This run uses the ASAP7 PDK with modified .lib files. The gates' delay, capacitance and power values were changed, so the results differ from those of the original ASAP7. The other PDK files (.lef, .gds, wire RC) are unchanged.

<file path="src/rtl/seg7_scan_reader.sv">
// seg7_scan_reader: recovers per-digit BCD codes from a multiplexed, digit-strobed 7-segment bus.
// Define SEG7_ACTIVE_LOW_EN for common-anode hardware (seg_in and digit_sel active-low).
module seg7_scan_reader #(
  parameter int NUM_DIGITS    = 4,
  parameter int STABLE_CYCLES = 4
) (
  input  logic                    clk,
  input  logic                    rst,
  input  logic [6:0]              seg_in,
  input  logic [NUM_DIGITS-1:0]   digit_sel,
  output logic [4*NUM_DIGITS-1:0] bcd_out,
  output logic [NUM_DIGITS-1:0]   digit_valid,
  output logic                    commit,
  output logic                    frame_done,
  output logic                    pattern_err,
  output logic                    sel_err
);

  localparam logic [7:0] STABLE_LIM = 8'(STABLE_CYCLES);

  typedef enum logic [1:0] {
    IDLE  = 2'd0,
    TRACK = 2'd1,
    HOLD  = 2'd2
  } state_t;

  // Result packing: {legal, blank, code}; blank and illegal both report code 4'hF.
  function automatic logic [5:0] seg_decode(input logic [6:0] seg);
    case (seg)
      7'b1111110: seg_decode = {2'b10, 4'd0};
      7'b0110000: seg_decode = {2'b10, 4'd1};
      7'b1101101: seg_decode = {2'b10, 4'd2};
      7'b1111001: seg_decode = {2'b10, 4'd3};
      7'b0110011: seg_decode = {2'b10, 4'd4};
      7'b1011011: seg_decode = {2'b10, 4'd5};
      7'b1011111: seg_decode = {2'b10, 4'd6};
      7'b1110000: seg_decode = {2'b10, 4'd7};
      7'b1111111: seg_decode = {2'b10, 4'd8};
      7'b1111011: seg_decode = {2'b10, 4'd9};
      7'b0000000: seg_decode = {2'b01, 4'hF};
      default:    seg_decode = {2'b00, 4'hF};
    endcase
  endfunction

  function automatic logic [3:0] sel_count(input logic [NUM_DIGITS-1:0] sel);
    logic [3:0] n;
    n = 4'd0;
    for (int k = 0; k < NUM_DIGITS; k++) begin
      n = n + {3'b000, sel[k]};
    end
    return n;
  endfunction

  logic [6:0]              seg_phys_s;
  logic [NUM_DIGITS-1:0]   sel_phys_s;
  logic [6:0]              smp_seg_r;
  logic [NUM_DIGITS-1:0]   smp_sel_r;
  logic [6:0]              prev_seg_r;
  logic [NUM_DIGITS-1:0]   prev_sel_r;
  state_t                  state_r;
  state_t                  state_next_s;
  logic [7:0]              cnt_r;
  logic [7:0]              cnt_next_s;
  logic [NUM_DIGITS-1:0]   seen_r;
  logic [NUM_DIGITS-1:0]   seen_or_s;
  logic [NUM_DIGITS-1:0]   seen_next_s;
  logic [4*NUM_DIGITS-1:0] bcd_r;
  logic [4*NUM_DIGITS-1:0] bcd_next_s;
  logic [NUM_DIGITS-1:0]   valid_r;
  logic [NUM_DIGITS-1:0]   valid_next_s;
  logic                    commit_r;
  logic                    frame_r;
  logic                    perr_r;
  logic                    serr_r;
  logic                    commit_s;
  logic                    frame_s;
  logic                    perr_s;
  logic                    serr_s;
  logic [3:0]              smp_count_s;
  logic                    smp_valid_s;
  logic                    same_s;
  logic [5:0]              dec_s;

`ifdef SEG7_ACTIVE_LOW_EN
  assign seg_phys_s = ~seg_in;
  assign sel_phys_s = ~digit_sel;
`else
  assign seg_phys_s = seg_in;
  assign sel_phys_s = digit_sel;
`endif

  // Input sample register; reset value is an empty strobe so nothing fires after reset release.
  always_ff @(posedge clk or posedge rst) begin
    if (rst) begin
      smp_seg_r <= 7'd0;
      smp_sel_r <= {NUM_DIGITS{1'b0}};
    end else begin
      smp_seg_r <= seg_phys_s;
      smp_sel_r <= sel_phys_s;
    end
  end

  // Stability filter, commit decode and frame bookkeeping.
  always_comb begin
    state_next_s = state_r;
    cnt_next_s   = cnt_r;
    commit_s     = 1'b0;
    serr_s       = 1'b0;
    smp_count_s  = sel_count(smp_sel_r);
    smp_valid_s  = (smp_count_s == 4'd1);
    same_s       = (smp_sel_r == prev_sel_r) && (smp_seg_r == prev_seg_r);
    dec_s        = seg_decode(smp_seg_r);

    if (!smp_valid_s) begin
      state_next_s = IDLE;
      cnt_next_s   = 8'd0;
      serr_s       = (smp_count_s > 4'd1);
    end else begin
      case (state_r)
        IDLE:    cnt_next_s = 8'd1;
        TRACK:   cnt_next_s = same_s ? ((cnt_r < STABLE_LIM) ? cnt_r + 8'd1 : cnt_r) : 8'd1;
        HOLD:    cnt_next_s = same_s ? cnt_r : 8'd1;
        default: cnt_next_s = 8'd1;
      endcase
      if ((state_r == HOLD) && same_s) begin
        state_next_s = HOLD;
      end else if (cnt_next_s == STABLE_LIM) begin
        state_next_s = HOLD;
        commit_s     = 1'b1;
      end else begin
        state_next_s = TRACK;
      end
    end

    perr_s      = commit_s && !dec_s[5] && !dec_s[4];
    seen_or_s   = commit_s ? (seen_r | smp_sel_r) : seen_r;
    frame_s     = commit_s && (&seen_or_s);
    seen_next_s = frame_s ? {NUM_DIGITS{1'b0}} : seen_or_s;

    bcd_next_s   = bcd_r;
    valid_next_s = valid_r;
    for (int d = 0; d < NUM_DIGITS; d++) begin
      bcd_next_s[4*d +: 4] = (commit_s && smp_sel_r[d]) ? dec_s[3:0] : bcd_r[4*d +: 4];
      valid_next_s[d]      = (commit_s && smp_sel_r[d]) ? dec_s[5] : valid_r[d];
    end
  end

  // State, history and registered outputs.
  always_ff @(posedge clk or posedge rst) begin
    if (rst) begin
      state_r    <= IDLE;
      cnt_r      <= 8'd0;
      prev_seg_r <= 7'd0;
      prev_sel_r <= {NUM_DIGITS{1'b0}};
      seen_r     <= {NUM_DIGITS{1'b0}};
      bcd_r      <= {NUM_DIGITS{4'hF}};
      valid_r    <= {NUM_DIGITS{1'b0}};
      commit_r   <= 1'b0;
      frame_r    <= 1'b0;
      perr_r     <= 1'b0;
      serr_r     <= 1'b0;
    end else begin
      state_r    <= state_next_s;
      cnt_r      <= cnt_next_s;
      prev_seg_r <= smp_seg_r;
      prev_sel_r <= smp_sel_r;
      seen_r     <= seen_next_s;
      bcd_r      <= bcd_next_s;
      valid_r    <= valid_next_s;
      commit_r   <= commit_s;
      frame_r    <= frame_s;
      perr_r     <= perr_s;
      serr_r     <= serr_s;
    end
  end

  assign bcd_out     = bcd_r;
  assign digit_valid = valid_r;
  assign commit      = commit_r;
  assign frame_done  = frame_r;
  assign pattern_err = perr_r;
  assign sel_err     = serr_r;

endmodule

</file>
<file path="config.mk">
export PLATFORM = asap7
export DESIGN_NAME = seg7_scan_reader
export DESIGN_NICKNAME = d
export VERILOG_FILES = /design/src/rtl/seg7_scan_reader.sv
export SDC_FILE = /design/constraint.sdc
export NUM_CORES = 1
export LEC_CHECK = 0
export ABC_AREA = 1
export ABC_CLOCK_PERIOD_IN_PS = 180
export BC_NLDM_LIB_FILES = /design/modified/asap7sc7p5t_AO_RVT_FF_nldm_211120.lib /design/modified/asap7sc7p5t_INVBUF_RVT_FF_nldm_220122.lib /design/modified/asap7sc7p5t_OA_RVT_FF_nldm_211120.lib /design/modified/asap7sc7p5t_SIMPLE_RVT_FF_nldm_211120.lib /design/modified/asap7sc7p5t_SEQ_RVT_FF_nldm_220123.lib
export BUFFER_PORTS_ARGS = -buffer_cell BUFx3_ASAP7_75t_R
export CORE_MARGIN = 2.5
export CORE_UTILIZATION = 40
export CORNER = BC
export DETAILED_ROUTE_END_ITERATION = 7
export SLEW_MARGIN = 20
export SYNTH_ARGS = -nofsm -noshare
export SYNTH_HDL_FRONTEND = slang
export SYNTH_SLANG_ARGS = --single-unit
</file>
<file path="constraint.sdc">
# times in ps, capacitances in fF
create_clock -name clk -period 180 [get_ports clk]
set_input_delay 9 -clock clk [delete_from_list [all_inputs] [get_ports clk]]
set_output_delay 9 -clock clk [all_outputs]
set_load 3 [all_outputs]
</file>
<file path="asap7_excerpts/config.mk">
# From asap7/config.mk (excerpt)
# The design's config.mk overrides what is set with ?=.
export DONT_USE_CELLS          = *x1p*_ASAP7* *xp*_ASAP7*
export DONT_USE_CELLS          += SDF* ICG*
export IO_PLACER_H             ?= M4
export IO_PLACER_V             ?= M5
export PLACE_DENSITY ?= 0.60
export MIN_ROUTING_LAYER       ?= M2
export MIN_CLK_ROUTING_LAYER   ?= M4
export MAX_ROUTING_LAYER       ?= M7
</file>
<file path="asap7_excerpts/tech.lef">
# From asap7/lef/asap7_tech_1x_201209.lef (excerpt)
LAYER M2
  TYPE ROUTING ;
  DIRECTION HORIZONTAL ;
  WIDTH 0.018 ;
  PITCH 0.045 0.036 ;
END M2
LAYER M3
  TYPE ROUTING ;
  DIRECTION VERTICAL ;
  PITCH 0.036 ;
  WIDTH 0.018 ;
END M3
LAYER M4
  TYPE ROUTING ;
  DIRECTION HORIZONTAL ;
  PITCH 0.048 ;
  WIDTH 0.024 ;
END M4
LAYER M5
  TYPE ROUTING ;
  DIRECTION VERTICAL ;
  PITCH 0.048 ;
  WIDTH 0.024 ;
END M5
LAYER M6
  TYPE ROUTING ;
  DIRECTION HORIZONTAL ;
  PITCH 0.064 ;
  WIDTH 0.032 ;
END M6
LAYER M7
  TYPE ROUTING ;
  DIRECTION VERTICAL ;
  PITCH 0.064 ;
  WIDTH 0.032 ;
  TYPE ROUTING ;
  DIRECTION VERTICAL ;
END M7
# From asap7/lef/asap7sc7p5t_28_R_1x_220121a.lef (excerpt)
SITE asap7sc7p5t
  CLASS CORE ;
  SIZE 0.054 BY 0.270 ;
END asap7sc7p5t
</file>
<file path="asap7_excerpts/setRC.tcl">
# From asap7/setRC.tcl (excerpt)
# Resistance in kohm and capacitance in fF, per um of wire. Final timing uses extracted values instead.
set_layer_rc -layer M2 -resistance 4.62311E-02 -capacitance 1.84542E-01
set_layer_rc -layer M3 -resistance 3.63251E-02 -capacitance 1.53955E-01
set_layer_rc -layer M4 -resistance 2.03083E-02 -capacitance 1.89434E-01
set_layer_rc -layer M5 -resistance 1.93005E-02 -capacitance 1.71593E-01
set_layer_rc -layer M6 -resistance 1.18619E-02 -capacitance 1.76146E-01
set_layer_rc -layer M7 -resistance 1.25311E-02 -capacitance 1.47030E-01
set_wire_rc -signal -resistance 3.23151E-02 -capacitance 1.73323E-01
set_wire_rc -clock -resistance 5.13971E-02 -capacitance 1.44549E-01
</file>
<file path="asap7_excerpts/modified/cells.lib">
/* modified .lib: these are not the original PDK's values */
/* Excerpt of the modified library that the flow read. Cells: for some kinds of gate, the type with
   the most instances after synthesis of the first run. It also covers part of the worst setup path
   after layout of the first run. Some of that path's arcs have their delay table, with only the
   index points near the path's slews and loads. Where several tables fit an arc's edges, the
   slowest sets its delay; tables that set no delay on this path are left out. The other tables are
   samples, cut to their first index points. Units and nominal conditions, the same in each file,
   are given once. Other cells, attributes and tables are omitted. */
/* /design/modified/asap7sc7p5t_AO_RVT_FF_nldm_211120.lib (modified) */
library (asap7sc7p5t_AO_RVT_FF_nldm_211120) {
  delay_model : table_lookup;
  capacitive_load_unit (1,ff);
  leakage_power_unit : "1pW";
  time_unit : "1ps";
  voltage_unit : "1V";
  input_threshold_pct_fall : 50;
  input_threshold_pct_rise : 50;
  nom_voltage : 0.77;
  output_threshold_pct_fall : 50;
  output_threshold_pct_rise : 50;
  slew_lower_threshold_pct_fall : 10;
  slew_lower_threshold_pct_rise : 10;
  slew_upper_threshold_pct_fall : 90;
  slew_upper_threshold_pct_rise : 90;
  lu_table_template (delay_template_7x7_x1) {
    variable_1 : input_net_transition;
    variable_2 : total_output_net_capacitance;
  }
  cell (AO21x1_ASAP7_75t_R) {
    area : 0.08748;
    leakage_power () {
      value : 52.4897;
    }
    pin (Y) {
      direction : output;
      function : "(A1 * A2) + (B)";
      timing () {
        related_pin : "A1";
        timing_sense : positive_unate;
        timing_type : combinational;
        cell_rise (delay_template_7x7_x1) {
          index_1 ("5, 10");
          index_2 ("0.72, 1.44, 2.88");
          values ( \
            "11.198, 13.2638, 16.9639", \
            "11.9953, 14.0645, 17.7597" \
          );
        }
      }
    }
    pin (A1) {
      direction : input;
      capacitance : 0.452606;
      rise_capacitance : 0.452606;
      fall_capacitance : 0.446466;
    }
    pin (A2) {
      direction : input;
      capacitance : 0.462946;
      rise_capacitance : 0.462946;
      fall_capacitance : 0.462821;
    }
    pin (B) {
      direction : input;
      capacitance : 0.463158;
      rise_capacitance : 0.457577;
      fall_capacitance : 0.463158;
    }
  }
}
/* /design/modified/asap7sc7p5t_INVBUF_RVT_FF_nldm_220122.lib (modified) */
library (asap7sc7p5t_INVBUF_RVT_FF_nldm_211120) {
  lu_table_template (delay_template_7x7_x1) {
    variable_1 : input_net_transition;
    variable_2 : total_output_net_capacitance;
  }
  power_lut_template (power_template_7x7_x1) {
    variable_1 : input_transition_time;
    variable_2 : total_output_net_capacitance;
  }
  cell (BUFx3_ASAP7_75t_R) {
    area : 0.08748;
    leakage_power () {
      value : 103.067;
    }
    pin (Y) {
      direction : output;
      function : "A";
      timing () {
        related_pin : "A";
        timing_sense : positive_unate;
        timing_type : combinational;
        cell_fall (delay_template_7x7_x1) {
          index_1 ("10, 20");
          index_2 ("2.88, 5.76");
          values ( \
            "11.3966, 13.4017", \
            "13.6762, 15.685" \
          );
        }
      }
    }
    pin (A) {
      direction : input;
      capacitance : 0.520135;
      rise_capacitance : 0.520025;
      fall_capacitance : 0.520135;
    }
  }
  cell (INVx1_ASAP7_75t_R) {
    area : 0.04374;
    leakage_power () {
      value : 23.8098;
    }
    pin (Y) {
      direction : output;
      function : "!A";
      timing () {
        related_pin : "A";
        timing_sense : negative_unate;
        timing_type : combinational;
        cell_rise (delay_template_7x7_x1) {
          index_1 ("5, 10");
          index_2 ("0.72, 1.44, 2.88");
          values ( \
            "3.60364, 4.97388, 7.65702", \
            "4.62915, 6.14069, 8.81174" \
          );
        }
      }
      internal_power () {
        related_pin : "A";
        rise_power (power_template_7x7_x1) {
          index_1 ("5, 10, 20");
          index_2 ("0.72, 1.44, 2.88");
          values ( \
            "0.129575, 0.13345, 0.13663", \
            "0.124758, 0.12709, 0.129451", \
            "0.126441, 0.127352, 0.128112" \
          );
        }
      }
    }
    pin (A) {
      direction : input;
      capacitance : 0.690553;
      rise_capacitance : 0.690515;
      fall_capacitance : 0.690553;
    }
  }
}
/* /design/modified/asap7sc7p5t_OA_RVT_FF_nldm_211120.lib (modified) */
library (asap7sc7p5t_OA_RVT_FF_nldm_211120) {
  lu_table_template (delay_template_7x7_x1) {
    variable_1 : input_net_transition;
    variable_2 : total_output_net_capacitance;
  }
  cell (OA21x2_ASAP7_75t_R) {
    area : 0.10206;
    leakage_power () {
      value : 112.473;
    }
    pin (Y) {
      direction : output;
      function : "(A1 * B) + (A2 * B)";
    }
    pin (A1) {
      direction : input;
      capacitance : 0.581256;
      rise_capacitance : 0.573513;
      fall_capacitance : 0.581256;
    }
    pin (A2) {
      direction : input;
      capacitance : 0.609581;
      rise_capacitance : 0.609581;
      fall_capacitance : 0.609516;
    }
    pin (B) {
      direction : input;
      capacitance : 0.598142;
      rise_capacitance : 0.598142;
      fall_capacitance : 0.591497;
    }
  }
  cell (OAI21x1_ASAP7_75t_R) {
    area : 0.11664;
    pin (Y) {
      direction : output;
      function : "(!A1 * !A2) + (!B)";
      timing () {
        related_pin : "B";
        timing_sense : negative_unate;
        timing_type : combinational;
        when : "(!A1 * A2)";
        cell_rise (delay_template_7x7_x1) {
          index_1 ("5, 10");
          index_2 ("0.72, 1.44, 2.88");
          values ( \
            "2.84464, 3.49281, 4.77101", \
            "3.63533, 4.45883, 5.82243" \
          );
        }
      }
    }
    pin (A1) {
      direction : input;
      capacitance : 1.16486;
      rise_capacitance : 1.16486;
      fall_capacitance : 1.15142;
    }
    pin (A2) {
      direction : input;
      capacitance : 1.01418;
      rise_capacitance : 1.01295;
      fall_capacitance : 1.01418;
    }
    pin (B) {
      direction : input;
      capacitance : 1.29616;
      rise_capacitance : 1.29557;
      fall_capacitance : 1.29616;
    }
  }
}
/* /design/modified/asap7sc7p5t_SIMPLE_RVT_FF_nldm_211120.lib (modified) */
library (asap7sc7p5t_SIMPLE_RVT_FF_nldm_250407) {
  lu_table_template (delay_template_7x7) {
    variable_1 : input_net_transition;
    variable_2 : total_output_net_capacitance;
  }
  power_lut_template (power_template_7x7) {
    variable_1 : input_transition_time;
    variable_2 : total_output_net_capacitance;
  }
  cell (AND3x1_ASAP7_75t_R) {
    area : 0.08748;
    cell_leakage_power : 36.1101;
    leakage_power () {
      value : 36.1101;
    }
    pin (Y) {
      direction : output;
      function : "(A * B * C)";
      timing () {
        related_pin : "A";
        timing_sense : positive_unate;
        timing_type : combinational;
        cell_rise (delay_template_7x7) {
          index_1 ("5, 10");
          index_2 ("0.72, 1.44");
          values ( \
            "15.7137, 18.2676", \
            "16.9664, 19.5061" \
          );
        }
      }
    }
    pin (A) {
      direction : input;
      capacitance : 0.672922;
      rise_capacitance : 0.671995;
      fall_capacitance : 0.672922;
    }
    pin (B) {
      direction : input;
      capacitance : 0.63082;
      rise_capacitance : 0.63082;
      fall_capacitance : 0.619314;
    }
    pin (C) {
      direction : input;
      capacitance : 0.66478;
      rise_capacitance : 0.66478;
      fall_capacitance : 0.652482;
    }
  }
  cell (NAND2x1_ASAP7_75t_R) {
    area : 0.08748;
    cell_leakage_power : 48.195;
    leakage_power () {
      value : 48.195;
    }
    pin (Y) {
      direction : output;
      function : "(!A) + (!B)";
      timing () {
        related_pin : "A";
        timing_sense : negative_unate;
        timing_type : combinational;
        cell_fall (delay_template_7x7) {
          index_1 ("5, 10, 20, 40");
          index_2 ("0.72, 1.44");
          values ( \
            "5.61258, 7.09753", \
            "6.46145, 8.11006", \
            "7.55503, 9.45672", \
            "8.85477, 11.2774" \
          );
        }
      }
      internal_power () {
        related_pin : "B";
        rise_power (power_template_7x7) {
          index_1 ("5, 10");
          index_2 ("0.72, 1.44");
          values ( \
            "0.256402, 0.28033", \
            "0.233854, 0.254614" \
          );
        }
      }
    }
    pin (A) {
      direction : input;
      capacitance : 0.992662;
      rise_capacitance : 0.992662;
      fall_capacitance : 0.961685;
    }
    pin (B) {
      direction : input;
      capacitance : 0.994106;
      rise_capacitance : 0.992625;
      fall_capacitance : 0.994106;
    }
  }
  cell (NOR2x1_ASAP7_75t_R) {
    area : 0.08748;
    cell_leakage_power : 27.065;
    leakage_power () {
      value : 27.065;
    }
    pin (Y) {
      direction : output;
      function : "(!A * !B)";
    }
    pin (A) {
      direction : input;
      capacitance : 0.969602;
      rise_capacitance : 0.936948;
      fall_capacitance : 0.969602;
    }
    pin (B) {
      direction : input;
      capacitance : 0.982729;
      rise_capacitance : 0.982729;
      fall_capacitance : 0.980985;
    }
  }
  cell (NOR2x2_ASAP7_75t_R) {
    area : 0.1458;
    pin (Y) {
      direction : output;
      function : "(!A * !B)";
      timing () {
        related_pin : "A";
        timing_sense : negative_unate;
        timing_type : combinational;
        cell_rise (delay_template_7x7) {
          index_1 ("10, 20, 40");
          index_2 ("1.44, 2.88, 5.76");
          values ( \
            "5.46142, 6.81822, 9.394", \
            "6.51669, 8.13967, 10.9983", \
            "7.93295, 9.92807, 13.3494" \
          );
        }
      }
    }
    pin (A) {
      direction : input;
      capacitance : 1.8764;
      rise_capacitance : 1.81451;
      fall_capacitance : 1.8764;
    }
    pin (B) {
      direction : input;
      capacitance : 1.98166;
      rise_capacitance : 1.98166;
      fall_capacitance : 1.9779;
    }
  }
  cell (OR4x1_ASAP7_75t_R) {
    area : 0.10206;
    cell_leakage_power : 47.1202;
    leakage_power () {
      value : 47.1202;
    }
    pin (Y) {
      direction : output;
      function : "(A) + (B) + (C) + (D)";
    }
    pin (A) {
      direction : input;
      capacitance : 0.702915;
      rise_capacitance : 0.702915;
      fall_capacitance : 0.701257;
    }
    pin (B) {
      direction : input;
      capacitance : 0.6566;
      rise_capacitance : 0.644294;
      fall_capacitance : 0.6566;
    }
    pin (C) {
      direction : input;
      capacitance : 0.655197;
      rise_capacitance : 0.641643;
      fall_capacitance : 0.655197;
    }
    pin (D) {
      direction : input;
      capacitance : 0.674574;
      rise_capacitance : 0.659837;
      fall_capacitance : 0.674574;
    }
  }
  cell (OR4x2_ASAP7_75t_R) {
    area : 0.11664;
    pin (Y) {
      direction : output;
      function : "(A) + (B) + (C) + (D)";
      timing () {
        related_pin : "D";
        timing_sense : positive_unate;
        timing_type : combinational;
        cell_fall (delay_template_7x7) {
          index_1 ("5, 10");
          index_2 ("2.88, 5.76, 11.52");
          values ( \
            "20.581, 23.6753, 28.7418", \
            "21.0566, 24.1483, 29.2145" \
          );
        }
      }
    }
    pin (A) {
      direction : input;
      capacitance : 0.70294;
      rise_capacitance : 0.70294;
      fall_capacitance : 0.701711;
    }
    pin (B) {
      direction : input;
      capacitance : 0.656948;
      rise_capacitance : 0.644432;
      fall_capacitance : 0.656948;
    }
    pin (C) {
      direction : input;
      capacitance : 0.654501;
      rise_capacitance : 0.641451;
      fall_capacitance : 0.654501;
    }
    pin (D) {
      direction : input;
      capacitance : 0.673795;
      rise_capacitance : 0.659134;
      fall_capacitance : 0.673795;
    }
  }
  cell (TIEHIx1_ASAP7_75t_R) {
    area : 0.04374;
    cell_leakage_power : 0.700525;
    leakage_power () {
      value : 0.700525;
    }
    pin (H) {
      direction : output;
      function : "1";
    }
  }
  cell (XOR2x2_ASAP7_75t_R) {
    area : 0.16038;
    cell_leakage_power : 77.2828;
    leakage_power () {
      value : 77.2828;
    }
    pin (Y) {
      direction : output;
      function : "(A * !B) + (!A * B)";
      timing () {
        related_pin : "A";
        timing_sense : non_unate;
        timing_type : combinational;
        cell_rise (delay_template_7x7) {
          index_1 ("10, 20");
          index_2 ("1.44, 2.88, 5.76");
          values ( \
            "20.2191, 22.3502, 25.9714", \
            "22.3193, 24.4522, 28.0757" \
          );
        }
      }
    }
    pin (A) {
      direction : input;
      capacitance : 0.955993;
      rise_capacitance : 0.88197;
      fall_capacitance : 0.955993;
    }
    pin (B) {
      direction : input;
      capacitance : 1.03847;
      rise_capacitance : 1.03847;
      fall_capacitance : 1.03219;
    }
  }
}
/* /design/modified/asap7sc7p5t_SEQ_RVT_FF_nldm_220123.lib (modified) */
library (asap7sc7p5t_SEQ_RVT_FF_nldm_220123) {
  lu_table_template (delay_template_7x7) {
    variable_1 : input_net_transition;
    variable_2 : total_output_net_capacitance;
  }
  power_lut_template (passive_power_template_7x1) {
    variable_1 : input_transition_time;
  }
  cell (DFFASRHQNx1_ASAP7_75t_R) {
    area : 0.37908;
    leakage_power () {
      value : 97.2422;
    }
    pin (QN) {
      direction : output;
      function : "IQN";
      timing () {
        related_pin : "CLK";
        timing_sense : non_unate;
        timing_type : rising_edge;
        cell_fall (delay_template_7x7) {
          index_1 ("10, 20, 40");
          index_2 ("0.72, 1.44, 2.88");
          values ( \
            "28.1604, 31.0636, 35.7379", \
            "30.234, 33.1327, 37.8133", \
            "33.3051, 36.2013, 40.8752" \
          );
        }
      }
    }
    pin (CLK) {
      direction : input;
      capacitance : 0.422648;
      rise_capacitance : 0.422648;
      fall_capacitance : 0.422485;
      internal_power () {
        when : "(!D * !RESETN * !SETN * !QN)";
        rise_power (passive_power_template_7x1) {
          index_1 ("5, 10");
          values ( \
            "0.35457, 0.34944" \
          );
        }
      }
    }
    pin (D) {
      direction : input;
      capacitance : 0.52368;
      rise_capacitance : 0.52368;
      fall_capacitance : 0.521229;
    }
    pin (RESETN) {
      direction : input;
      capacitance : 0.674444;
      rise_capacitance : 0.674444;
      fall_capacitance : 0.672255;
    }
    pin (SETN) {
      direction : input;
      capacitance : 0.978146;
      rise_capacitance : 0.976172;
      fall_capacitance : 0.978146;
    }
    ff (IQN,IQNN) {
      clear : "!SETN";
      clocked_on : "CLK";
      next_state : "!D";
      preset : "!RESETN";
    }
  }
}
</file>
# results with the modified .lib
# ---- Cells and area after synthesis of the first run, for the excerpt's cell types
# cell_type n total_area_um2
set synth_cells_by_type {}
lappend synth_cells_by_type {DFFASRHQNx1 60 22.745}
lappend synth_cells_by_type {INVx1 58 2.537}
lappend synth_cells_by_type {NAND2x1 30 2.624}
lappend synth_cells_by_type {NOR2x1 28 2.449}
lappend synth_cells_by_type {OA21x2 24 2.449}
lappend synth_cells_by_type {OAI21x1 16 1.866}
lappend synth_cells_by_type {AND3x1 10 0.875}
lappend synth_cells_by_type {XOR2x2 8 1.283}
lappend synth_cells_by_type {OR4x1 6 0.612}
lappend synth_cells_by_type {NOR2x2 5 0.729}
lappend synth_cells_by_type {BUFx3 4 0.350}
lappend synth_cells_by_type {AO21x1 3 0.262}
lappend synth_cells_by_type {OR4x2 1 0.117}
lappend synth_cells_by_type {TIEHIx1 1 0.044}
lappend synth_cells_by_type {{other types (18)} 45 5.788}
lappend synth_cells_by_type {total 299 44.731}

# ---- Slew, load and delay along the final worst setup path of the first run
# With extracted wires. A load is pins plus wire; the timer also models wire resistance, so a delay can differ from the table's value at that load.
dict set report layout_path_start {
  path_kind {register -> register}
  launch_clk_at_ps 29.6
}
# cell_type pins edge_in_out wire_delay_in_ps in_slew_ps fanout output_load_fF cell_delay_ps t_out_ps
set layout_path_arcs {}
lappend layout_path_arcs {DFFASRHQNx1 CLK->QN rise->fall 0.0 14.1 2 1.84 33.1 62.7}
lappend layout_path_arcs {XOR2x2 A->Y fall->rise 0.2 16.1 1 0.99 20.8 83.8}
lappend layout_path_arcs {NOR2x1 A->Y rise->fall 0.0 6.1 1 1.94 6.9 90.7}
lappend layout_path_arcs {NAND2x2 A->Y fall->rise 0.2 9.5 3 3.70 12.1 103.0}
lappend layout_path_arcs {NOR3x2 B->Y rise->fall 0.2 16.3 3 4.58 10.7 114.0}
lappend layout_path_arcs {BUFx3 A->Y fall->fall 0.2 14.4 4 4.02 13.0 127.2}
lappend layout_path_arcs {OAI21x1 B->Y fall->rise 0.3 7.9 2 2.41 4.9 132.5}
lappend layout_path_arcs {NAND2x1 A->Y rise->fall 0.1 12.3 1 1.02 7.4 140.0}
lappend layout_path_arcs {OR4x2 D->Y fall->fall 0.1 8.2 6 10.29 27.5 167.6}
lappend layout_path_arcs {NOR2x2 A->Y fall->rise 0.6 22.1 3 2.94 8.3 176.5}
lappend layout_path_arcs {BUFx3 A->Y rise->rise 0.2 9.7 6 4.73 12.1 188.8}
lappend layout_path_arcs {NOR2x1 B->Y rise->fall 0.2 9.7 1 1.95 6.9 195.9}
lappend layout_path_arcs {NOR2x2 A->Y fall->rise 0.2 10.7 1 0.60 4.7 200.8}
dict set report layout_path_end {
  t_arrival_ps 200.8
  required_ps 199.4
  setup_slack_ps -1.4
}

# results with the modified .lib
==> results of run 1 <==
[per-stage QoR]
step	setup WS (ps)	instances	power [W]	hold slack (ps)	utilization (%)
finish	-1.387	554	0.0007409	5.720	55.05
global route	-8.406	554	0.0007726	3.864	55.05
CTS	0.02148	540	0.0007428	0.3104	53.90
detailed placement	-0.4240	488	0.0004726	9.038	50.23
global placement	2.341	488	0.0004719	8.995	50.23
floorplan	-6.255	358	0.0004511	1.621	-
[worst min-delay path by stage]
stage	endpoint
floorplan	smp_seg_r[0]
global placement	smp_sel_r[1]
detailed placement	smp_seg_r[1]
CTS	smp_seg_r[5]
global route	digit_valid[3]
finish	digit_valid[3]
[registers in the layout (all words and copies together) (netlist names)]
signal,count
bcd_out,16
cnt_r,8
prev_seg_r,7
smp_seg_r,7
digit_valid,4
prev_sel_r,4
seen_r,4
smp_sel_r,4
state_r,2
commit,1
frame_done,1
pattern_err,1
sel_err,1
[layer usage]
| layer | track usage, % | up-vias | wire length (um) |
|---|---|---|---|
| M1 | - | 1214 | - |
| M5 | 1.796 | 0 | 29 |
| M2 | 9.227 | 1654 | 334 |
| M4 | 1.781 | 37 | 66 |
| M6 | 0 | 0 | 0 |
| M3 | 8.858 | 131 | 424 |
| M7 | 0 | - | 0 |
[layout by cell type, fill, tap and decap left out]
| master | Yosys | routed |
|---|---|---|
| OR3x1 | 4 | 4 |
| XNOR2x2 | 1 | 1 |
| AND3x1 | 10 | 10 |
| XOR2x1 | 3 | 3 |
| OA211x2 | 1 | 1 |
| OA21x2 | 24 | 24 |
| INVx2 | 2 | 3 |
| BUFx3 | 4 | 64 |
| TIEHIx1 | 1 | 60 |
| OAI21x1 | 16 | 16 |
| OR2x2 | 2 | 2 |
| NOR3x2 | 2 | 2 |
| NOR2x1 | 28 | 27 |
| BUFx6f | 3 | 4 |
| OR4x1 | 6 | 6 |
| AND5x1 | 3 | 3 |
| AOI21x1 | 1 | 1 |
| NOR2x2 | 5 | 6 |
| BUFx4f | 2 | 4 |
| AND4x1 | 3 | 3 |
| BUFx2 | 1 | 57 |
| AND2x2 | 4 | 4 |
| INVx1 | 58 | 58 |
| NAND2x2 | 6 | 8 |
| DFFASRHQNx1 | 60 | 60 |
| OR4x2 | 1 | 1 |
| XOR2x2 | 8 | 8 |
| AO21x1 | 3 | 3 |
| NOR3x1 | 4 | 4 |
| NAND2x1 | 30 | 28 |
| OAI22x1 | 1 | 1 |
| OR5x1 | 2 | 2 |
[worst max-delay path: cells and delay by family, from the launching register on]
| kind | cells | cell delay (ps) |
|---|---|---|
| buffers and inverters | 2 | 25 |
| DFF | 1 | 33 |
| AOI/OAI and AO/OA | 1 | 5 |
| xor gates and xnor gates | 1 | 21 |
| and+or+nand+nor | 8 | 85 |
[cell type report]
type / instances / area (um2) / share of cell area (%)
Clock buffer: 14 / 1.196 / 2.010
Clock inverter: 1 / 0.05832 / 0.09806
Tap cell: 76 / 2.216 / 3.726
Tie cell: 60 / 2.624 / 4.413
Multi-Input combinational cell: 168 / 18.37 / 30.89
Timing Repair Buffer: 115 / 9.608 / 16.16
Inverter: 60 / 2.654 / 4.462
Sequential cell: 60 / 22.74 / 38.24
[cell families after synthesis]
logic type / share of synthesized area [%]
and+or+nand+nor: 25.20
buffers and inverters: 8.377
xor gates and xnor gates: 4.400
DFF: 50.85
other: 0.09778
AOI/OAI and AO/OA: 11.08
[repair_timing]
item / 4_1_cts / 5_1_grt
endpoints found under the hold margin: 16 / 11
setup buffers: 1 / 2
gates resized for setup: 0 / 4
gates cloned: 0 / 1
setup endpoints to repair: 10 / 24
hold buffers: 36 / 11
pin swaps: 2 / 7
[where the power goes]
group | switching [W] | internal, W
logic | 0.0000678 | 0.0000545
registers | 0.00000738 | 0.000354
clock network | 0.000151 | 0.000107
total | 0.000226 | 0.000515
==> results.sh, run 1 <==
export IMPL_status="finished with violations"
export IMPL_violations="setup timing"
export IMPL_rr_startpoint="smp_seg_r[1]"
export IMPL_grt_pass1_vias=2937
export IMPL_synthToLayoutAreaGrowth_pct=32.95
export IMPL_die_area_um2=242.5
export IMPL_end_kind="flop"
export IMPL_synth_largest_area_cell="DFFASRHQNx1"
export IMPL_synth_area_per_cell_um2=0.1496
export IMPL_synthTopCellsByArea="DFFASRHQNx1 (51%), NAND2x1 (5.9%), INVx1 (5.7%), NOR2x1 (5.5%), OA21x2 (5.5%)"
export IMPL_yosysWarnings=1
export IMPL_hold_class="primary input to async pin"
export IMPL_clkTransAtPathRegs_ps=14
export IMPL_synth_cells_most_frequent="DFFASRHQNx1 (60), INVx1 (58), NAND2x1 (30), NOR2x1 (28), OA21x2 (24)"
export IMPL_post_drt_wl_per_cell_um=1.543
export IMPL_grt_total_usage_pct=4.444
export IMPL_yosysUniqueCellTypes=32
export IMPL_min_period_ps=181.4
export IMPL_drt_pass1_iterations=3
export IMPL_synthArstFlopShare_pct=100.0
export IMPL_synth_top_cell_area_share_pct=50.85
export IMPL_fmax_mhz=5513
export IMPL_slowest_stage="DFFASRHQNx1"
export IMPL_startpoint_type="flop"
export IMPL_vias_per_cell=5.480
export IMPL_ir_worst_vdd_v=0.003783
export IMPL_final_antenna_net_count=0
export IMPL_rrSetupSlack_ps=-1
export IMPL_ios=37
export IMPL_cp_required_ps=199
export IMPL_synth_cells=299
export IMPL_dieHeight_um=15.57
export IMPL_hpwlAfterDp_um=657.9
export IMPL_num_fill_cells=583
export IMPL_p_per_area_nw_per_um2=12460
export IMPL_timing_worst_setup_path_type="flop to flop"
export IMPL_cts_tree="done"
export IMPL_start_util_pct=41.40
export IMPL_reg2regPathDepth=12
export IMPL_synth_ff_type="DFFASRHQNx1"
export IMPL_synth_seq_cells=60
export IMPL_fin_tns_setup_ps=-1.528
export IMPL_setup_slack_ps=-1.387
export IMPL_floorplan_die_width_um=15.57
export IMPL_overflow=0
export IMPL_h_tree_depth=3
export IMPL_place_gp_congestion=0.5393
export IMPL_nets=487
export IMPL_grt_first_pass_wirelength_mm=1.389
export IMPL_clk_latency_ps=30
export IMPL_seq_area_frac_synth_pct=50.85
export IMPL_arrival_ps=201
export IMPL_place_area_um2=54.27
export IMPL_post_route_period_util_pct=100.8
export IMPL_slew_headroom_pct=86.58
export IMPL_finalMaxSlewViolations=0
export IMPL_path_cells="XOR2x2, NOR2x1, NAND2x2, NOR3x2, BUFx3, OAI21x1, NAND2x1, OR4x2, NOR2x2, BUFx3, NOR2x1, NOR2x2"
export IMPL_drt_iter0_drc=47
export IMPL_cts_root_buffer="BUFx2"
export IMPL_drv_cap=0
export IMPL_io_buffers=36
export IMPL_cts_buffers_inserted=9
export IMPL_design_area_um2=59.47
export IMPL_netlist_area_um2=44.73
export IMPL_cp_startpoint="smp_seg_r[1]"
export IMPL_cpPeakStageDelay_ps=33
export IMPL_max_slew_worst_pin_slew_ps=42.94
export IMPL_drc=0
export IMPL_worstPathMaxFanout=6
export IMPL_grt_start_max_net_pins=35
export IMPL_critical_path_endpoint="seen_r[1]"
export IMPL_drive_gt1_share_pct=39.54
export IMPL_vias=3036
export IMPL_core_rowCount=38
export IMPL_clockBufferDepth=2
export IMPL_rsz0062_at_grt="true"
export IMPL_synth_most_common_cell="DFFASRHQNx1"
export IMPL_cts_sinks=60
export IMPL_reg2reg_to="seen_r[1]"
export IMPL_fin_skew_ps=2.806
export IMPL_num_antenna_cells=0
export IMPL_core_area_um2=108.0
export IMPL_p_leak_nw=22.17
export IMPL_finalWirelength_um=855
export IMPL_hold_viol=0
export IMPL_setup_violations=2
Note: power is estimated with default switching activity, not from simulation.
==> inputs of run 2 (changes only) <==
--- a/config.mk
+++ b/config.mk
@@ -13,6 +13,7 @@
 export CORE_UTILIZATION = 40
 export CORNER = BC
 export DETAILED_ROUTE_END_ITERATION = 7
+export RECOVER_POWER = 100
 export SLEW_MARGIN = 20
 export SYNTH_ARGS = -nofsm -noshare
 export SYNTH_HDL_FRONTEND = slang
# results with the modified .lib
==> run 2 against run 1 <==
The run still ends with setup timing unresolved. Count of clock-buffer cells in the layout unchanged. Via count decreased by 0.13%. Die area unchanged. Sequential share of layout area increased by 0.17 points. Clock power about the same. Final area decreased by 0.44%. Cell count unchanged. Maximum frequency about the same.
==> results.sh, run 2 (synthesized netlist as in run 1, its figures left out) <==
export IMPL_synthToLayoutAreaGrowth_pct=32.37
export IMPL_finalMaxSlewViolations=0
export IMPL_drt_pass1_iterations=3
export IMPL_hold_class="primary input to async pin"
export IMPL_floorplan_die_width_um=15.57
export IMPL_fmax_mhz=5513
export IMPL_grt_pass1_vias=2937
export IMPL_cts_root_buffer="BUFx2"
export IMPL_vias_per_cell=5.473
export IMPL_hold_viol=0
export IMPL_vias=3032
export IMPL_nets=487
export IMPL_arrival_ps=201
export IMPL_route_m3_wl_um=424
export IMPL_path_cells="XOR2x2, NOR2x1, NAND2x2, NOR3x2, BUFx3, OAI21x1, NAND2x1, OR4x2, NOR2x2, BUFx3, NOR2x1, NOR2x2"
export IMPL_p_leak_nw=21.87
export IMPL_drive_gt1_share_pct=39.54
export IMPL_clkTransAtPathRegs_ps=14
export IMPL_cp_top_family="simple AND/OR/NAND/NOR gates"
export IMPL_cts_sinks=60
export IMPL_dieHeight_um=15.57
export IMPL_num_antenna_cells=0
export IMPL_rsz0062_at_grt="true"
export IMPL_rr_startpoint="smp_seg_r[1]"
export IMPL_dpl_cell_count=488
export IMPL_slew_headroom_pct=73.94
export IMPL_cp_buffers_inverters=2
export IMPL_slowest_stage="DFFASRHQNx1"
export IMPL_rrSetupSlack_ps=-1
export IMPL_reg2reg_to="seen_r[1]"
export IMPL_stdcell_count=554
export IMPL_hpwlAfterDp_um=657.9
export IMPL_die_area_um2=242.5
export IMPL_setup_violations=2
export IMPL_cts_tree="done"
export IMPL_setup_slack_ps=-1.392
export IMPL_status="finished with violations"
export IMPL_place_gp_congestion=0.5393
export IMPL_clockBufferDepth=2
export IMPL_core_rowCount=38
export IMPL_grt_start_max_net_pins=35
export IMPL_drc=0
export IMPL_p_per_area_nw_per_um2=12470
export IMPL_mostFrequentLayoutCell="BUFx2"
export IMPL_pre_cts_ws_ps=-0.4240
export IMPL_grt_total_usage_pct=4.444
export IMPL_cpPeakStageDelay_ps=33
export IMPL_m4_length_um=66
export IMPL_ios=37
export IMPL_startpoint_type="flop"
export IMPL_grt_first_pass_wirelength_mm=1.389
export IMPL_clk_latency_ps=30
export IMPL_post_route_period_util_pct=100.8
export IMPL_largest_register_ffs=16
export IMPL_drv_cap=0
export IMPL_layout_common_cells="BUFx2 (71), DFFASRHQNx1 (60), TIEHIx1 (60)"
export IMPL_wl_m2_um=334
export IMPL_violations="setup timing"
export IMPL_drt_iter0_drc=54
export IMPL_end_kind="flop"
export IMPL_min_period_ps=181.4
export IMPL_design_area_um2=59.21
export IMPL_worstPathMaxFanout=6
export IMPL_cp_required_ps=199
export IMPL_overflow=0
export IMPL_io_buffers=36
export IMPL_start_util_pct=41.40
export IMPL_cts_buffers_inserted=9
export IMPL_timing_worst_setup_path_type="flop to flop"
export IMPL_fin_skew_ps=2.806
export IMPL_core_area_um2=108.0
export IMPL_place_area_um2=54.27
export IMPL_cp_startpoint="smp_seg_r[1]"
export IMPL_finalWirelength_um=855
export IMPL_post_drt_wl_per_cell_um=1.543
export IMPL_final_antenna_net_count=0
export IMPL_ir_worst_vdd_v=0.003757
export IMPL_max_slew_worst_pin_slew_ps=83.39
export IMPL_h_tree_depth=3
export IMPL_reg2regPathDepth=12
run 2: how the worst max path moves through the flow:
stage                             end  slack [ps]  depth (start not counted)
after CTS                 bcd_out[12]        0.02                         12
after global placement    bcd_out[15]           2                         12
after global routing        seen_r[1]          -8                         12
final                       seen_r[1]          -1                         12
after detailed placement  bcd_out[15]        -0.4                         12
after floorplan            bcd_out[7]          -6                         12
run 2: metrics by stage:
stage | hold slack (ps) | setup TNS (ps) | utilization [%] | total power [W]
finish | 4.752 | -1.538 | 54.80 | 0.0007383
global route | 3.024 | -131.2 | 54.80 | 0.0007700
CTS | 0.3104 | 0 | 53.90 | 0.0007428
detailed placement | 9.038 | -1.295 | 50.23 | 0.0004726
global placement | 8.995 | 0 | 50.23 | 0.0004719
floorplan | 1.621 | -60.98 | - | 0.0004511
run 2: power by group:
group          switching (W)  internal [W]  total, W  leakage [nW]
registers         0.00000738      0.000354  0.000361          3.28
logic              0.0000675     0.0000522  0.000120          17.9
clock network       0.000151      0.000107  0.000257         0.642
total               0.000226      0.000513  0.000738          21.9
run 2: final cells by class:
type	instances	area, um2
fill	588	48.83
sequential	60	22.74
multi-input combinational	168	18.37
timing repair buffer	115	9.346
inverter	60	2.654
tie	60	2.624
tap	76	2.216
clock buffer	14	1.196
clock inverter	1	0.05832
run 2: worst min-delay path: stages:
cell   delay [ps]
BUFx2           8
BUFx2           8
BUFx2           9
INVx1           5
BUFx2          12
run 2: metal layers:
layer  part of all wire [%]  GRT usage [%]  vias up
M7                        0              0        -
M6                        0              0        0
M5                      3.4          1.796        0
M4                      7.7          1.781       37
M3                       50          8.858      131
M2                       39          9.227     1650
M1                        -              -     1214
run 2: repair_timing:
action                     CTS  global route
cloned                       0             1
pin swaps                    2             7
setup buffers                1             2
hold endpoints to repair    16            11
gates resized for setup      0             4
hold buffers                36            11
setup endpoints to repair   10            24
==> inputs of run 3 (changes only) <==
--- a/config.mk
+++ b/config.mk
@@ -9,6 +9,8 @@
 export ABC_CLOCK_PERIOD_IN_PS = 180
 export BC_NLDM_LIB_FILES = /design/modified/asap7sc7p5t_AO_RVT_FF_nldm_211120.lib /design/modified/asap7sc7p5t_INVBUF_RVT_FF_nldm_220122.lib /design/modified/asap7sc7p5t_OA_RVT_FF_nldm_211120.lib /design/modified/asap7sc7p5t_SIMPLE_RVT_FF_nldm_211120.lib /design/modified/asap7sc7p5t_SEQ_RVT_FF_nldm_220123.lib
 export BUFFER_PORTS_ARGS = -buffer_cell BUFx3_ASAP7_75t_R
+export CAP_MARGIN = 5
+export CORE_ASPECT_RATIO = 1.4
 export CORE_MARGIN = 2.5
 export CORE_UTILIZATION = 40
 export CORNER = BC
@@ -18,3 +20,4 @@
 export SYNTH_ARGS = -nofsm -noshare
 export SYNTH_HDL_FRONTEND = slang
 export SYNTH_SLANG_ARGS = --single-unit
+export TNS_END_PERCENT = 50
# results with the modified .lib
==> run 3 against run 2 <==
Total power increased by 22%. Sequential power about the same. Register-to-register slack better by 2 ps. The run now ends clean. Sequential share of layout area shrank 1.3 points. Critical path depth increased by 1. Largest cell class unchanged. Worst hold slack lost 2.2 ps. Non-clock buffer count rose by 7. Highest routed layer unchanged. Critical endpoint is now frame_done. Maximum frequency is 1.0% higher.
==> results.sh, run 3 (synthesized netlist as in run 1, its figures left out) <==
export IMPL_fmax_mhz=5569
export IMPL_worstPathMaxFanout=5
export IMPL_drive_gt1_share_pct=39.84
export IMPL_finalPower_w=0.0009023
export IMPL_grt_total_usage_pct=4.547
export IMPL_p_sw_share_pct=28.14
export IMPL_setup_violations=0
export IMPL_ios=37
export IMPL_multi_input_area_um2=18.28
export IMPL_drt_iter0_drc=56
export IMPL_final_antenna_net_count=0
export IMPL_io_buffers=36
export IMPL_cpPeakStageDelay_ps=35
export IMPL_slew_headroom_pct=77.45
export IMPL_route_m3_wl_um=491
export IMPL_ir_worst_vdd_v=0.005957
export IMPL_end_kind="flop"
export IMPL_clk_latency_ps=32
export IMPL_num_antenna_cells=0
export IMPL_hpwlAfterDp_um=682
export IMPL_pre_cts_ws_ps=0.04752
export IMPL_num_fill_cells=616
export IMPL_startpoint_type="flop"
export IMPL_rsz0062_at_grt="true"
export IMPL_drv_cap=0
export IMPL_start_util_pct=41.57
export IMPL_fin_skew_ps=1.976
export IMPL_register_area_um2=22.74
export IMPL_hold_viol=0
export IMPL_timing_worst_setup_path_type="flop to flop"
export IMPL_floorplan_die_width_um=13.94
export IMPL_drt_pass1_iterations=2
export IMPL_path_cells="BUFx6f, NAND2x2, INVx1, OA21x2, INVx1, AO21x1, AOI21x1, NAND2x2, OR4x2, BUFx6f, OAI21x1, OAI21x1, NOR3x2"
export IMPL_cts_tree="done"
export IMPL_finalWirelength_um=896
export IMPL_p_leak_nw=23.67
export IMPL_max_slew_worst_pin_slew_ps=72.16
export IMPL_cts_sinks=60
export IMPL_overflow=0
export IMPL_finalMaxSlewViolations=0
export IMPL_largest_register_ffs=16
export IMPL_nets=495
export IMPL_core_area_um2=107.6
export IMPL_dieHeight_um=17.51
export IMPL_vias=3137
export IMPL_core_rowCount=45
export IMPL_hold_class="primary input to async pin"
export IMPL_setup_slack_ps=0.4275
export IMPL_wl_m2_um=291
export IMPL_cp_required_ps=201
export IMPL_vias_per_cell=5.437
export IMPL_combPwrFrac_pct=13.3
export IMPL_synthToLayoutAreaGrowth_pct=36.93
export IMPL_layout_common_cells="BUFx2 (63), DFFASRHQNx1 (60), TIEHIx1 (60)"
export IMPL_post_drt_wl_per_cell_um=1.553
export IMPL_die_area_um2=244.1
export IMPL_drc=0
export IMPL_seqPwrFrac_pct=40.1
export IMPL_clkTransAtPathRegs_ps=11
export IMPL_place_gp_congestion=0.5369
export IMPL_clockPowerShare_pct=46.5
export IMPL_p_per_area_nw_per_um2=14730
export IMPL_post_route_period_util_pct=99.76
export IMPL_cts_buffers_inserted=9
export IMPL_mostFrequentLayoutCell="BUFx2"
export IMPL_min_period_ps=179.6
export IMPL_intPower_w=0.0006483
export IMPL_slowest_stage="DFFASRHQNx1"
export IMPL_fin_tns_setup_ps=0
export IMPL_grt_first_pass_wirelength_mm=1.442
export IMPL_power_switching_w=0.0002539
export IMPL_arrival_ps=200
export IMPL_grt_start_max_net_pins=30
export IMPL_grt_pass1_vias=3004
export IMPL_status="finished, final reports clean"
export IMPL_cts_root_buffer="BUFx4"
export IMPL_m4_length_um=90
export IMPL_h_tree_depth=3
export IMPL_clockBufferDepth=2
==> run 3: changes by cell type in the layout (fill, tap and decap cells not counted) <==
cell     before  now
BUFx4         0    9
BUFx2        71   63
BUFx16f       0    3
BUFx4f        4    1
BUFx6f        3    6
BUFx3        51   53
NAND2x1      28   30
NAND2x2       8    6
NOR2x1       27   29
INVx3         0    1
INVx4         0    1
NOR2x2        6    5
==> run 3: through the flow <==
| stage | area, um2 | hold WS (ps) | utilization, % | std cells |
|---|---|---|---|---|
| 5_1_grt | 61.25 | 1.403 | 56.92 | 577 |
| 3_5_place_dp | 55.49 | 9.052 | 51.57 | 510 |
| 6_report | 61.25 | 2.531 | 56.92 | 577 |
| 4_1_cts | 60.81 | 0.2585 | 56.52 | 568 |
| 3_3_place_gp | 55.49 | 9.024 | 51.57 | 510 |
| 2_1_floorplan | 47.40 | 1.621 | - | 358 |
==> run 3: final cells by class <==
type | count | share of cell area [%]
sequential | 60 | 37.13
multi-input combinational | 169 | 29.85
timing repair buffer | 122 | 16.50
inverter | 60 | 4.332
tap | 90 | 4.285
tie | 60 | 4.285
clock buffer | 13 | 3.261
clock inverter | 3 | 0.3571
==> run 3: power by group through the flow <==
| stage | clock network, W | logic, W | registers (W) |
|---|---|---|---|
| floorplan | 0 | 0.0000816 | 0.000370 |
| global placement | 0 | 0.000103 | 0.000370 |
| detailed placement | 0 | 0.000104 | 0.000370 |
| CTS | 0.000424 | 0.000120 | 0.000362 |
| global route | 0.000443 | 0.000127 | 0.000363 |
| finish | 0.000420 | 0.000120 | 0.000362 |
==> run 3: path summary, 6_finish.rpt <==
kind / depth (start not counted) / endpoint / start / slack [ps]
worst max-delay path: 13 / frame_done / smp_sel_r[0] / 0.4
worst min-delay path: 3 / digit_valid[3] / rst / 3
worst max register to register: 13 / frame_done / smp_sel_r[0] / 0.4
worst min register to register: 2 / bcd_out[12] / bcd_out[12] / 33
max in group asynchronous: 4 / bcd_out[0] / rst / 107
min in group clk: 4 / smp_sel_r[3] / digit_sel[3] / 3
==> run 3: critical path, delay by kind of cell, from the launching register on <==
kind                   cells  cell delay [ps]
flip-flops                 1               35
buffers and inverters      4               31
AND/OR/NAND/NOR            4               46
AO/OA/AOI/OAI              5               54
==> run 3: metal layers <==
layer	share of wire (%)	vias up	global-route usage (%)
M1	-	1233	-
M2	32	1739	8.386
M3	55	142	9.878
M4	10	23	2.497
M5	2.5	0	1.253
M6	0	0	0
M7	0	-	0
==> run 3: repair_timing <==
action                     CTS  global route
resized for setup            0             0
pin swaps                    4            10
setup endpoints to repair    3            19
hold endpoints to repair    24             5
cloned                       0             1
hold buffers                39             5
setup buffers                3             3
